===== config.mk =====
export PLATFORM = asap7
export DESIGN_NAME = req_encoder_16
export DESIGN_NICKNAME = d
export VERILOG_FILES = /design/src/rtl/req_encoder_16_pkg.sv /design/src/rtl/req_encoder_16_prio_enc16.sv /design/src/rtl/req_encoder_16.sv
export SDC_FILE = /design/constraint.sdc
export NUM_CORES = 1
export LEC_CHECK = 0
export BUFFER_PORTS_ARGS = -buffer_cell BUFx2_ASAP7_75t_R
export CAP_MARGIN = 20
export CORE_MARGIN = 0.75
export CORE_UTILIZATION = 59
export CORNER = WC
export DETAILED_ROUTE_END_ITERATION = 7
export PLACE_DENSITY = 0.9
export SLEW_MARGIN = 20
export SYNTH_ARGS = -nofsm -noshare
export SYNTH_HDL_FRONTEND = slang
export SYNTH_SLANG_ARGS = --single-unit

===== constraint.sdc =====
# times in ps, capacitances in fF
create_clock -name clk -period 1330 [get_ports clk]
set_clock_uncertainty 15 [all_clocks]
set_input_delay 66.5 -clock clk [delete_from_list [all_inputs] [get_ports clk]]
set_output_delay 66.5 -clock clk [all_outputs]
set_load 5 [all_outputs]

===== src/rtl/req_encoder_16_pkg.sv =====
// Shared definitions for the 16-input request encoder.
// Holds the request/code/count widths, the output-stage state type and a
// population-count helper used to derive cnt_o from the pending mask.
package req_encoder_16_pkg;

  localparam int N_REQ  = 16;
  localparam int CODE_W = 4;
  localparam int CNT_W  = 5;

  // Output stage: EMPTY means nothing is presented, FULL means code_o is valid.
  typedef enum logic [0:0] {
    EMPTY = 1'b0,
    FULL  = 1'b1
  } out_state_e;

  function automatic logic [CNT_W-1:0] popcount16(input logic [N_REQ-1:0] mask);
    logic [CNT_W-1:0] sum;
    sum = '0;
    for (int k = 0; k < N_REQ; k++) begin
      sum = sum + CNT_W'(mask[k]);
    end
    return sum;
  endfunction

endpackage


===== src/rtl/req_encoder_16_prio_enc16.sv =====
// Fixed-priority encoder, purely combinational.
// Ports:
//   i_vec : 16-bit multi-hot input vector
//   o_idx : index of the highest set bit (0 when nothing is set)
//   o_any : 1 when at least one bit of i_vec is set
module prio_enc16
  import req_encoder_16_pkg::*;
(
  input  logic [N_REQ-1:0]  i_vec,
  output logic [CODE_W-1:0] o_idx,
  output logic              o_any
);

  // Scan upward so the last set bit found, i.e. the highest index, wins.
  always_comb begin
    o_idx = '0;
    o_any = 1'b0;
    for (int k = 0; k < N_REQ; k++) begin
      if (i_vec[k]) begin
        o_idx = CODE_W'(k);
        o_any = 1'b1;
      end
    end
  end

endmodule


===== src/rtl/req_encoder_16.sv =====
// Request encoder with a pending mask and a one-entry output stage.
// Requests are accumulated into a pending mask; whenever the output stage
// can take a new entry, the highest-numbered candidate is presented as a
// binary code and removed from the mask.
// Ports:
//   clk      : clock, rising edge
//   rst_n    : asynchronous active-low reset
//   en_i     : request-capture enable
//   clr_i    : synchronous flush of pending and presented requests
//   req_i    : 16-bit multi-hot request vector
//   ready_i  : consumer accepts code_o this cycle
//   valid_o  : code_o holds a served index
//   code_o   : presented index (0 when not valid)
//   pend_o   : pending mask, excluding the presented index
//   cnt_o    : number of pending requests
module req_encoder_16
  import req_encoder_16_pkg::*;
(
  input  logic              clk,
  input  logic              rst_n,
  input  logic              en_i,
  input  logic              clr_i,
  input  logic [N_REQ-1:0]  req_i,
  input  logic              ready_i,
  output logic              valid_o,
  output logic [CODE_W-1:0] code_o,
  output logic [N_REQ-1:0]  pend_o,
  output logic [CNT_W-1:0]  cnt_o
);

  out_state_e        r_state;
  logic [CODE_W-1:0] r_code;
  logic [N_REQ-1:0]  r_pend;

  logic [N_REQ-1:0]  w_cand;
  logic              w_take;
  logic [CODE_W-1:0] w_idx;
  logic              w_any;
  logic [N_REQ-1:0]  w_clrMask;

  // The presented index is not part of r_pend, so a fresh request for it
  // lands in the mask and gets served a second time later.
  assign w_cand = r_pend | (en_i ? req_i : '0);

  // The output stage can load when it is empty or is being drained now.
  assign w_take = (r_state == EMPTY) || ready_i;

  prio_enc16 u_prio (
    .i_vec (w_cand),
    .o_idx (w_idx),
    .o_any (w_any)
  );

  assign w_clrMask = {{(N_REQ-1){1'b0}}, 1'b1} << w_idx;

  // Flush has priority over both capture and handshake. A load with no
  // candidate empties the stage and zeroes the code so code_o reads 0
  // whenever valid_o is low.
  always_ff @(posedge clk or negedge rst_n) begin
    if (!rst_n) begin
      r_state <= EMPTY;
      r_code  <= '0;
      r_pend  <= '0;
    end else if (clr_i) begin
      r_state <= EMPTY;
      r_code  <= '0;
      r_pend  <= '0;
    end else if (w_take) begin
      if (w_any) begin
        r_state <= FULL;
        r_code  <= w_idx;
        r_pend  <= w_cand & ~w_clrMask;
      end else begin
        r_state <= EMPTY;
        r_code  <= '0;
        r_pend  <= '0;
      end
    end else begin
      r_pend <= w_cand;
    end
  end

  assign valid_o = (r_state == FULL);
  assign code_o  = r_code;
  assign pend_o  = r_pend;
  assign cnt_o   = popcount16(r_pend);

endmodule

==> impl_results.md, run 1 <==
- GRT overflow: 0
- Post-route DRC: 0
- Worst hold path class: primary input to register
- I/O pin count: between 40 and 50
- Routability Congestion: between 0.5 and 0.6
- Final Max Slew Viols: 0
- Share of cells above drive strength 1: around 36%
- Synthesized instance count: 203
- CTS tree: done
- Num CTS Buffers: 3
- Share of the synthesized area in the top cell type: between 30% and 40%
- Syn Area/Cell: 0.1296 sq um
- Hold-fix buffers, CTS: 1
- Post-CTS Setup Repair Bufs: 0
- # resized after CTS: 0
- Pre-antenna DRT Iters: 3
- Area of the die: 66.88 sq um
- Final setup fails: 0
- # diodes: 0
- Top_reg_cell synth: DFFASRHQNx1
- WP data required: 1249 ps
- M2 WL: 168 um
- Ranking of synthesized cells by area: DFFASRHQNx1 (30%), FAx1 (7.0%), AO21x1 (6.3%)
- Min-Delay Path Depth: 3
- Setup TNS: 0 ps
- Final min period: 1078 ps
- Yosys cell types: 32
- Worst R2R Path Depth: 6
- Fin crit share: 81.04%
- Final Hold Fails: 0
- Die width: 8.178 um
- Yosys reg bits: 21
- Crit path DAT: between 900 and 1000 ps
- Layout Nets: 290
- Mean routed wirelength per cell: 1.697 um
- Area of the core: 43.04 sq um
- Synthesized area: between 20 and 30 sq um
- Min Hold Slack: 13.07 ps
- H-tree levels: 1
- # Max-Cap Violations: 0
- RSZ-0062 raised after global routing: false
- Global-route wire length before repair: 853 um
- Fmax: between 900 and 1000 MHz
- Via density: 6.668
- Min-delay src: req_i[0]
- Total power: around 0.056 mW
- Commonest cells after routing, fill and taps aside: BUFx2 (52), INVx1 (37), DFFASRHQNx1 (21), TIEHIx1 (21), AO21x1 (19)
- Worst-Margin Slew: around 230 ps
- Rel. slew slack: 27.96%
- Row cnt: 24
- Routed wl M3: 259 um
- Register area share after synthesis: 30.25%
- Dpl hpwl: ~430 um
- PwrDens: 1822 nW/um^2
- GRT Util Overall: about a tenth
- 1st-iter DRT viols: 34
- Critical path launch point type: register
- Clock Pin Slew Worst Setup and Hold Paths: approximately 53 ps
- Max FO, Critical Path: 4
- Worst flop-to-flop path startpoint: pend_o[8]$_DFF_PN0_
- Worst-skew pair later-pin latency: 70 ps
- Clk buf depth: 2
- Starting Density: 61.15%
- Leading area contributor after synthesis: DFFASRHQNx1
- Setup crit end kind: output pin
- Area Growth Syn to Fin: 17.01%
- R2R setup slack: 887 ps
- Root buffer cell: BUFx2
- Hold Crit Endpoint: pend_o[0]$_DFF_PN0_
- P_leak: 277.7 nW
- Placed cell area: 30.36 sq um
- Non-Filler Instances: 307
- M4 WL: 67 um
- Placed cell count: 301
- Vias in the first global route: 1948
- Total wire length: 521 um
- Largest net degree at the start of global routing: 32
- IO buf count: 46
- Routed vias: 2047
- Chip height: 8.178 um
- Routed Antenna Nets: 0
- Ys Warns: 1
- Maximum vdd drop: 0.3696 mV
- Crit Path Class: register to output pin
- Status: finished, final reports clean
- Terminus of the critical flop-to-flop path: valid_o$_DFFE_PN0P_
- FFs w/ async S/R, synth: between 90% and 100%
- CTS Sinks: 21
- Fillers: ~240
- Most common cell after layout, fill and taps aside: BUFx2
- Finished Cell Area: 30.79 sq um
## where the power goes
part | internal [mW] | total [mW] | switching, mW | leakage [nW]
Clock | 0.00239 | 0.00672 | 0.00433 | 3.77
Sequential | 0.0114 | 0.0127 | 0.00121 | 44.4
Combinational | 0.0154 | 0.0367 | 0.0211 | 229
## critical path, cell delays in order, from the launching register on
cell,delay (ps)
DFFASRHQNx1,102
INVx1,37
FAx1,148
FAx1,119
INVx1,33
FAx1,76
INVx1,29
FAx1,125
AND2x2,62
AO21x1,39
OAI21x1,16
MAJx2,46
XNOR2x2,52
BUFx2,41
## worst max path at each step
stage / to / slack, ps / cells after the start / startpoint
after floorplan: cnt_o[3] / 400 / 12 / pend_o[1]$_DFF_PN0_
after global placement: cnt_o[3] / 379 / 13 / pend_o[1]$_DFF_PN0_
after detailed placement: cnt_o[3] / 340 / 13 / pend_o[1]$_DFF_PN0_
after CTS: cnt_o[3] / 253 / 13 / pend_o[1]$_DFF_PN0_
after global routing: cnt_o[3] / 206 / 13 / pend_o[1]$_DFF_PN0_
final: cnt_o[3] / 252 / 13 / pend_o[1]$_DFF_PN0_
## per-stage QoR
step	utilization, %	worst slack [ps]
after CTS	71.38	252.7
after global placement	70.53	379.3
after detailed placement	70.53	339.8
final	71.54	252.1
after global routing	71.54	206.0
after floorplan	-	399.8
## flip-flops by register name (all words and copies together) (netlist names)
signal and cells:
pend_o 16, code_o 4, valid_o 1
## routing by layer
layer	global-route usage, %	part of all wire, %
M2	21.32	32
M3	21.23	50
M4	2.170	13
M5	4.050	5.0
M6	0	0
M7	0	0
## area by class of cell
class | instances | area [sq um] | share of cell area, %
Timing Repair Buffer | 48 | 3.499 | 11.36
Clock buffer | 4 | 0.2916 | 0.9470
Sequential cell | 21 | 7.961 | 25.85
Tap cell | 48 | 1.400 | 4.545
Tie cell | 21 | 0.9185 | 2.983
Multi-Input combinational cell | 128 | 15.10 | 49.05
Inverter | 37 | 1.618 | 5.256
## cells in the mapped netlist (3+ instances only)
master,instances
OA21x2,5
OA211x2,12
AND3x1,14
NAND2x1,13
AO221x1,3
AND2x2,7
OAI21x1,11
BUFx3,6
NOR2x1,4
XNOR2x2,5
INVx1,37
FAx1,9
AOI211x1,3
AO21x1,19
AOI21x1,4
BUFx2,7
DFFASRHQNx1,21
## logic make-up after synthesis
group,synth area share (%)
compound gates,26.15
xor+xnor,4.266
fa+ha+maj,7.978
simple gates,19.00
flops,30.25
other cells,0.1662
buf+inv,12.19
Power figures use the tool's default switching activity.
==> run 2: changes to the inputs <==
- ABC_AREA: default -> 1
- CORE_UTILIZATION: 59 -> 54
- PLACE_DENSITY: 0.9 -> 0.84
- clock period: 1330 -> 1030 ps (I/O delays scaled with it)
==> impl_results.md, run 2 <==
- Post-synthesis adder-cell area fraction: 8.217% (+0.24 points)
- CTS tree: done
- Final core occ: 69.38% (-2.2 points)
- Critical path launch point type: register
- WP data required: 964 ps (-285 ps)
- Most common cell after layout, fill and taps aside: BUFx2
- Leading cell types by count after synthesis: INVx1 (44), DFFASRHQNx1 (21), AOI21x1 (19)
- Global-route wire length before repair: 783 um (-8.2%)
- Max FFs per register: 16 (unchanged)
- Final min period: 966.9 ps
- Setup TNS: 0 ps (unchanged)
- Synthesized instance count: 191 (-5.9%)
- Area Growth Syn to Fin: 24.65%
- IO buf count: 46 (unchanged)
- Terminus of the critical flop-to-flop path: pend_o[5]$_DFF_PN0_
- Yosys cell types: 29 (-9.4%)
- Row cnt: 24 (unchanged)
- RSZ-0062 raised after global routing: false
- Sequential share of power: 21.7% (-0.9 points)
- 1st-iter DRT viols: 34 (unchanged)
- Via density: 5.679 (-15%)
- Hold Crit Endpoint: pend_o[1]$_DFF_PN0_
- Share of the synthesized area in the top cell type: 33.23% (+3.0 points)
- CTS Sinks: 21 (unchanged)
- Root buffer cell: BUFx2
- Crit Path Class: register to output pin
- Non-Filler Instances: 308 (+0.33%)
- P_leak: 280.7 nW (+1.1%)
- Worst-Margin Slew: 189.7 ps (-40.77 ps)
- Post-route DRC: 0 (unchanged)
- Routed Antenna Nets: 0 (unchanged)
- Vias in the first global route: 1824 (-6.4%)
- Worst R2R Path Depth: 11 (+5)
- Share of cells above drive strength 1: 34.23% (-1.7 points)
- Worst-skew pair later-pin latency: 70 ps (about the same)
- Syn Area/Cell: 0.1254 sq um (-3.3%)
- Most common cell in the netlist: INVx1
- Crit path DAT: 900 ps (-96 ps)
- Top_reg_cell synth: DFFASRHQNx1
- Routed wl M3: 224 um (-14%)
- H-tree levels: 1 (unchanged)
- R2R setup slack: 540 ps (-347 ps)
- Status: finished, final reports clean
- Ys Warns: 1 (unchanged)
- Routed vias: 1749 (-15%)
- Starting Density: 55.66% (-5.5 points)
- Placed cell count: 301 (unchanged)
- Total wire length: 451 um (-13%)
- Layout Nets: 291 (+0.34%)
- Setup crit start: pend_o[1]$_DFF_PN0_
- Ranking of synthesized cells by area: DFFASRHQNx1 (33%), AOI21x1 (9.3%), INVx1 (8.0%)
- Leading area contributor after synthesis: DFFASRHQNx1
- Min Hold Slack: 6.497 ps (-6.571 ps)
- M2 WL: 159 um (-5.4%)
- Switch share: 47.31% (-0.19 points)
- Setup crit end kind: output pin
- I/O pin count: 47 (unchanged)
- Min-Delay Path Depth: 3 (unchanged)
- Post-synthesis xor/xnor area fraction: 4.017% (-0.25 points)
- Worst flop-to-flop path startpoint: pend_o[6]$_DFF_PN0_
- Final Hold Fails: 0 (unchanged)
- Mean routed wirelength per cell: 1.464 um (-14%)
- Num CTS Buffers: 3 (unchanged)
- Maximum vdd drop: 0.5193 mV (+41%)
- M4 WL: 43 um (-36%)
- Post-CTS Setup Repair Bufs: 0 (unchanged)
- # diodes: 0 (unchanged)
- Total power: 0.07329 mW (+31%)
- Synthesized area: 23.96 sq um (-9.0%)
- PwrDens: 2455 nW/um^2 (+35%)
- Pre-antenna DRT Iters: 3 (unchanged)
- GRT Util Overall: 9.198% (-0.84 points)
- Simple-gate portion of the synthesized area: 20.27% (+1.3 points)
- FFs w/ async S/R, synth: 100.0% (unchanged)
- Area of the die: 66.59 sq um (-0.44%)
- Die width: 8.160 um (-0.22%)
- Largest family of logic cells by synthesized area: compound AO/OA/AOI/OAI gates
- Worst hold path class: primary input to register
- # Max-Cap Violations: 0 (unchanged)
- Fmax: slightly above 1000 MHz
- Fin crit share: 93.87%
- Clk buf depth: 2 (unchanged)
- Area of the core: 43.04 sq um (unchanged)
- Int Power: 0.03834 mW (+31%)
- Largest net degree at the start of global routing: 22 (-31%)
- Commonest cells after routing, fill and taps aside: BUFx2 (52), INVx1 (44), DFFASRHQNx1 (21), TIEHIx1 (21), AOI21x1 (19)
- Min-delay src: req_i[1]
- Clock Pin Slew Worst Setup and Hold Paths: 54 ps (about the same)
- Register area share after synthesis: 33.23% (+3.0 points)
- Max FO, Critical Path: 3 (-1)
- Rel. slew slack: 40.71% (+13 points)
- Yosys reg bits: 21 (unchanged)
- Clk pwr share: 15.3% (+3.3 points)
- Routability Congestion: 0.5792 (+11%)
- Comb pwr share: 63.0% (-2.5 points)
- GRT overflow: 0 (unchanged)
- Dpl hpwl: 391.7 um (-8.3%)
- Chip height: 8.160 um (-0.22%)
- Final setup fails: 0 (unchanged)
- Sw Pwr: 0.03467 mW (+30%)
- Final Max Slew Viols: 0 (unchanged)
- Compound-cell area share of the yosys netlist: 22.58% (-3.6 points)
## run 2: cell count changes in the layout (fill, tap and decap cells not counted), moves of 3 or more
cell / change
AND2x4: +3
AND3x1: -10
AO21x1: -6
AO221x1: -3
AO22x1: +3
AOI21x1: +15
INVx1: +7
INVx2: +8
NOR2x1: +8
OA211x2: -11
OA21x2: -4
OAI21x1: -6
## run 2: worst max-delay path by stage
stage / endpoint / slack [ps] / depth (start not counted)
after floorplan: cnt_o[3] / 172 / 11
after global placement: cnt_o[3] / 173 / 12
after detailed placement: cnt_o[3] / 152 / 12
after CTS: cnt_o[3] / 64 / 12
after global routing: cnt_o[2] / 16 / 12
final: cnt_o[3] / 63 / 12
## run 2: worst max-delay path, stage by stage, from the launching register on
cell	delay, ps
DFFASRHQNx1	95
INVx1	39
FAx1	112
FAx1	111
INVx1	33
FAx1	75
INVx1	28
FAx1	115
AND2x2	60
MAJx2	41
AO21x1	32
XOR2x2	48
BUFx2	40
## run 2: routing by layer
metal  global-route usage, %  part of all wire (%)  vias up
M2                     19.09                    35      926
M1                         -                     -      680
M5                     4.637                   5.3        0
M7                         0                     0        -
M6                         0                     0        0
M3                     18.92                    50      112
M4                     2.294                   9.5       31
## run 2: stage by stage
step	setup WS [ps]	area [sq um]
finish	63.14	29.86
global route	15.51	29.86
CTS	64.30	29.86
detailed placement	152.3	29.22
global placement	173.4	29.22
floorplan	172.3	24.83
## run 2: cell families after synthesis
kind of cell    count (synthesis)
buf+inv                        56
simple gates                   49
compound gates                 48
flops                          21
fa+ha+maj                      10
xor+xnor                        6
other cells                     1
## run 2: power by group through the flow
stage	Combinational (mW)	Sequential, mW	Clock [mW]
CTS	0.0463	0.0159	0.0114
global route	0.0485	0.0160	0.0121
detailed placement	0.0461	0.0163	0
finish	0.0462	0.0159	0.0112
global placement	0.0456	0.0163	0
floorplan	0.0372	0.0161	0
## run 2: what timing repair did
action | CTS | global route
setup endpoints to repair | 0 | 0
hold buffers | 3 | 0
resized for setup | 0 | 0
endpoints found under the hold margin | 25 | 0
## run 2: layout make-up
class                      instances  area (sq um)
fill                             239         13.18
sequential                        21         7.961
inverter                          52         2.391
timing repair buffer              49         3.572
tap                               48         1.400
tie                               21        0.9185
clock buffer                       4        0.4228
multi-input combinational        113         13.19
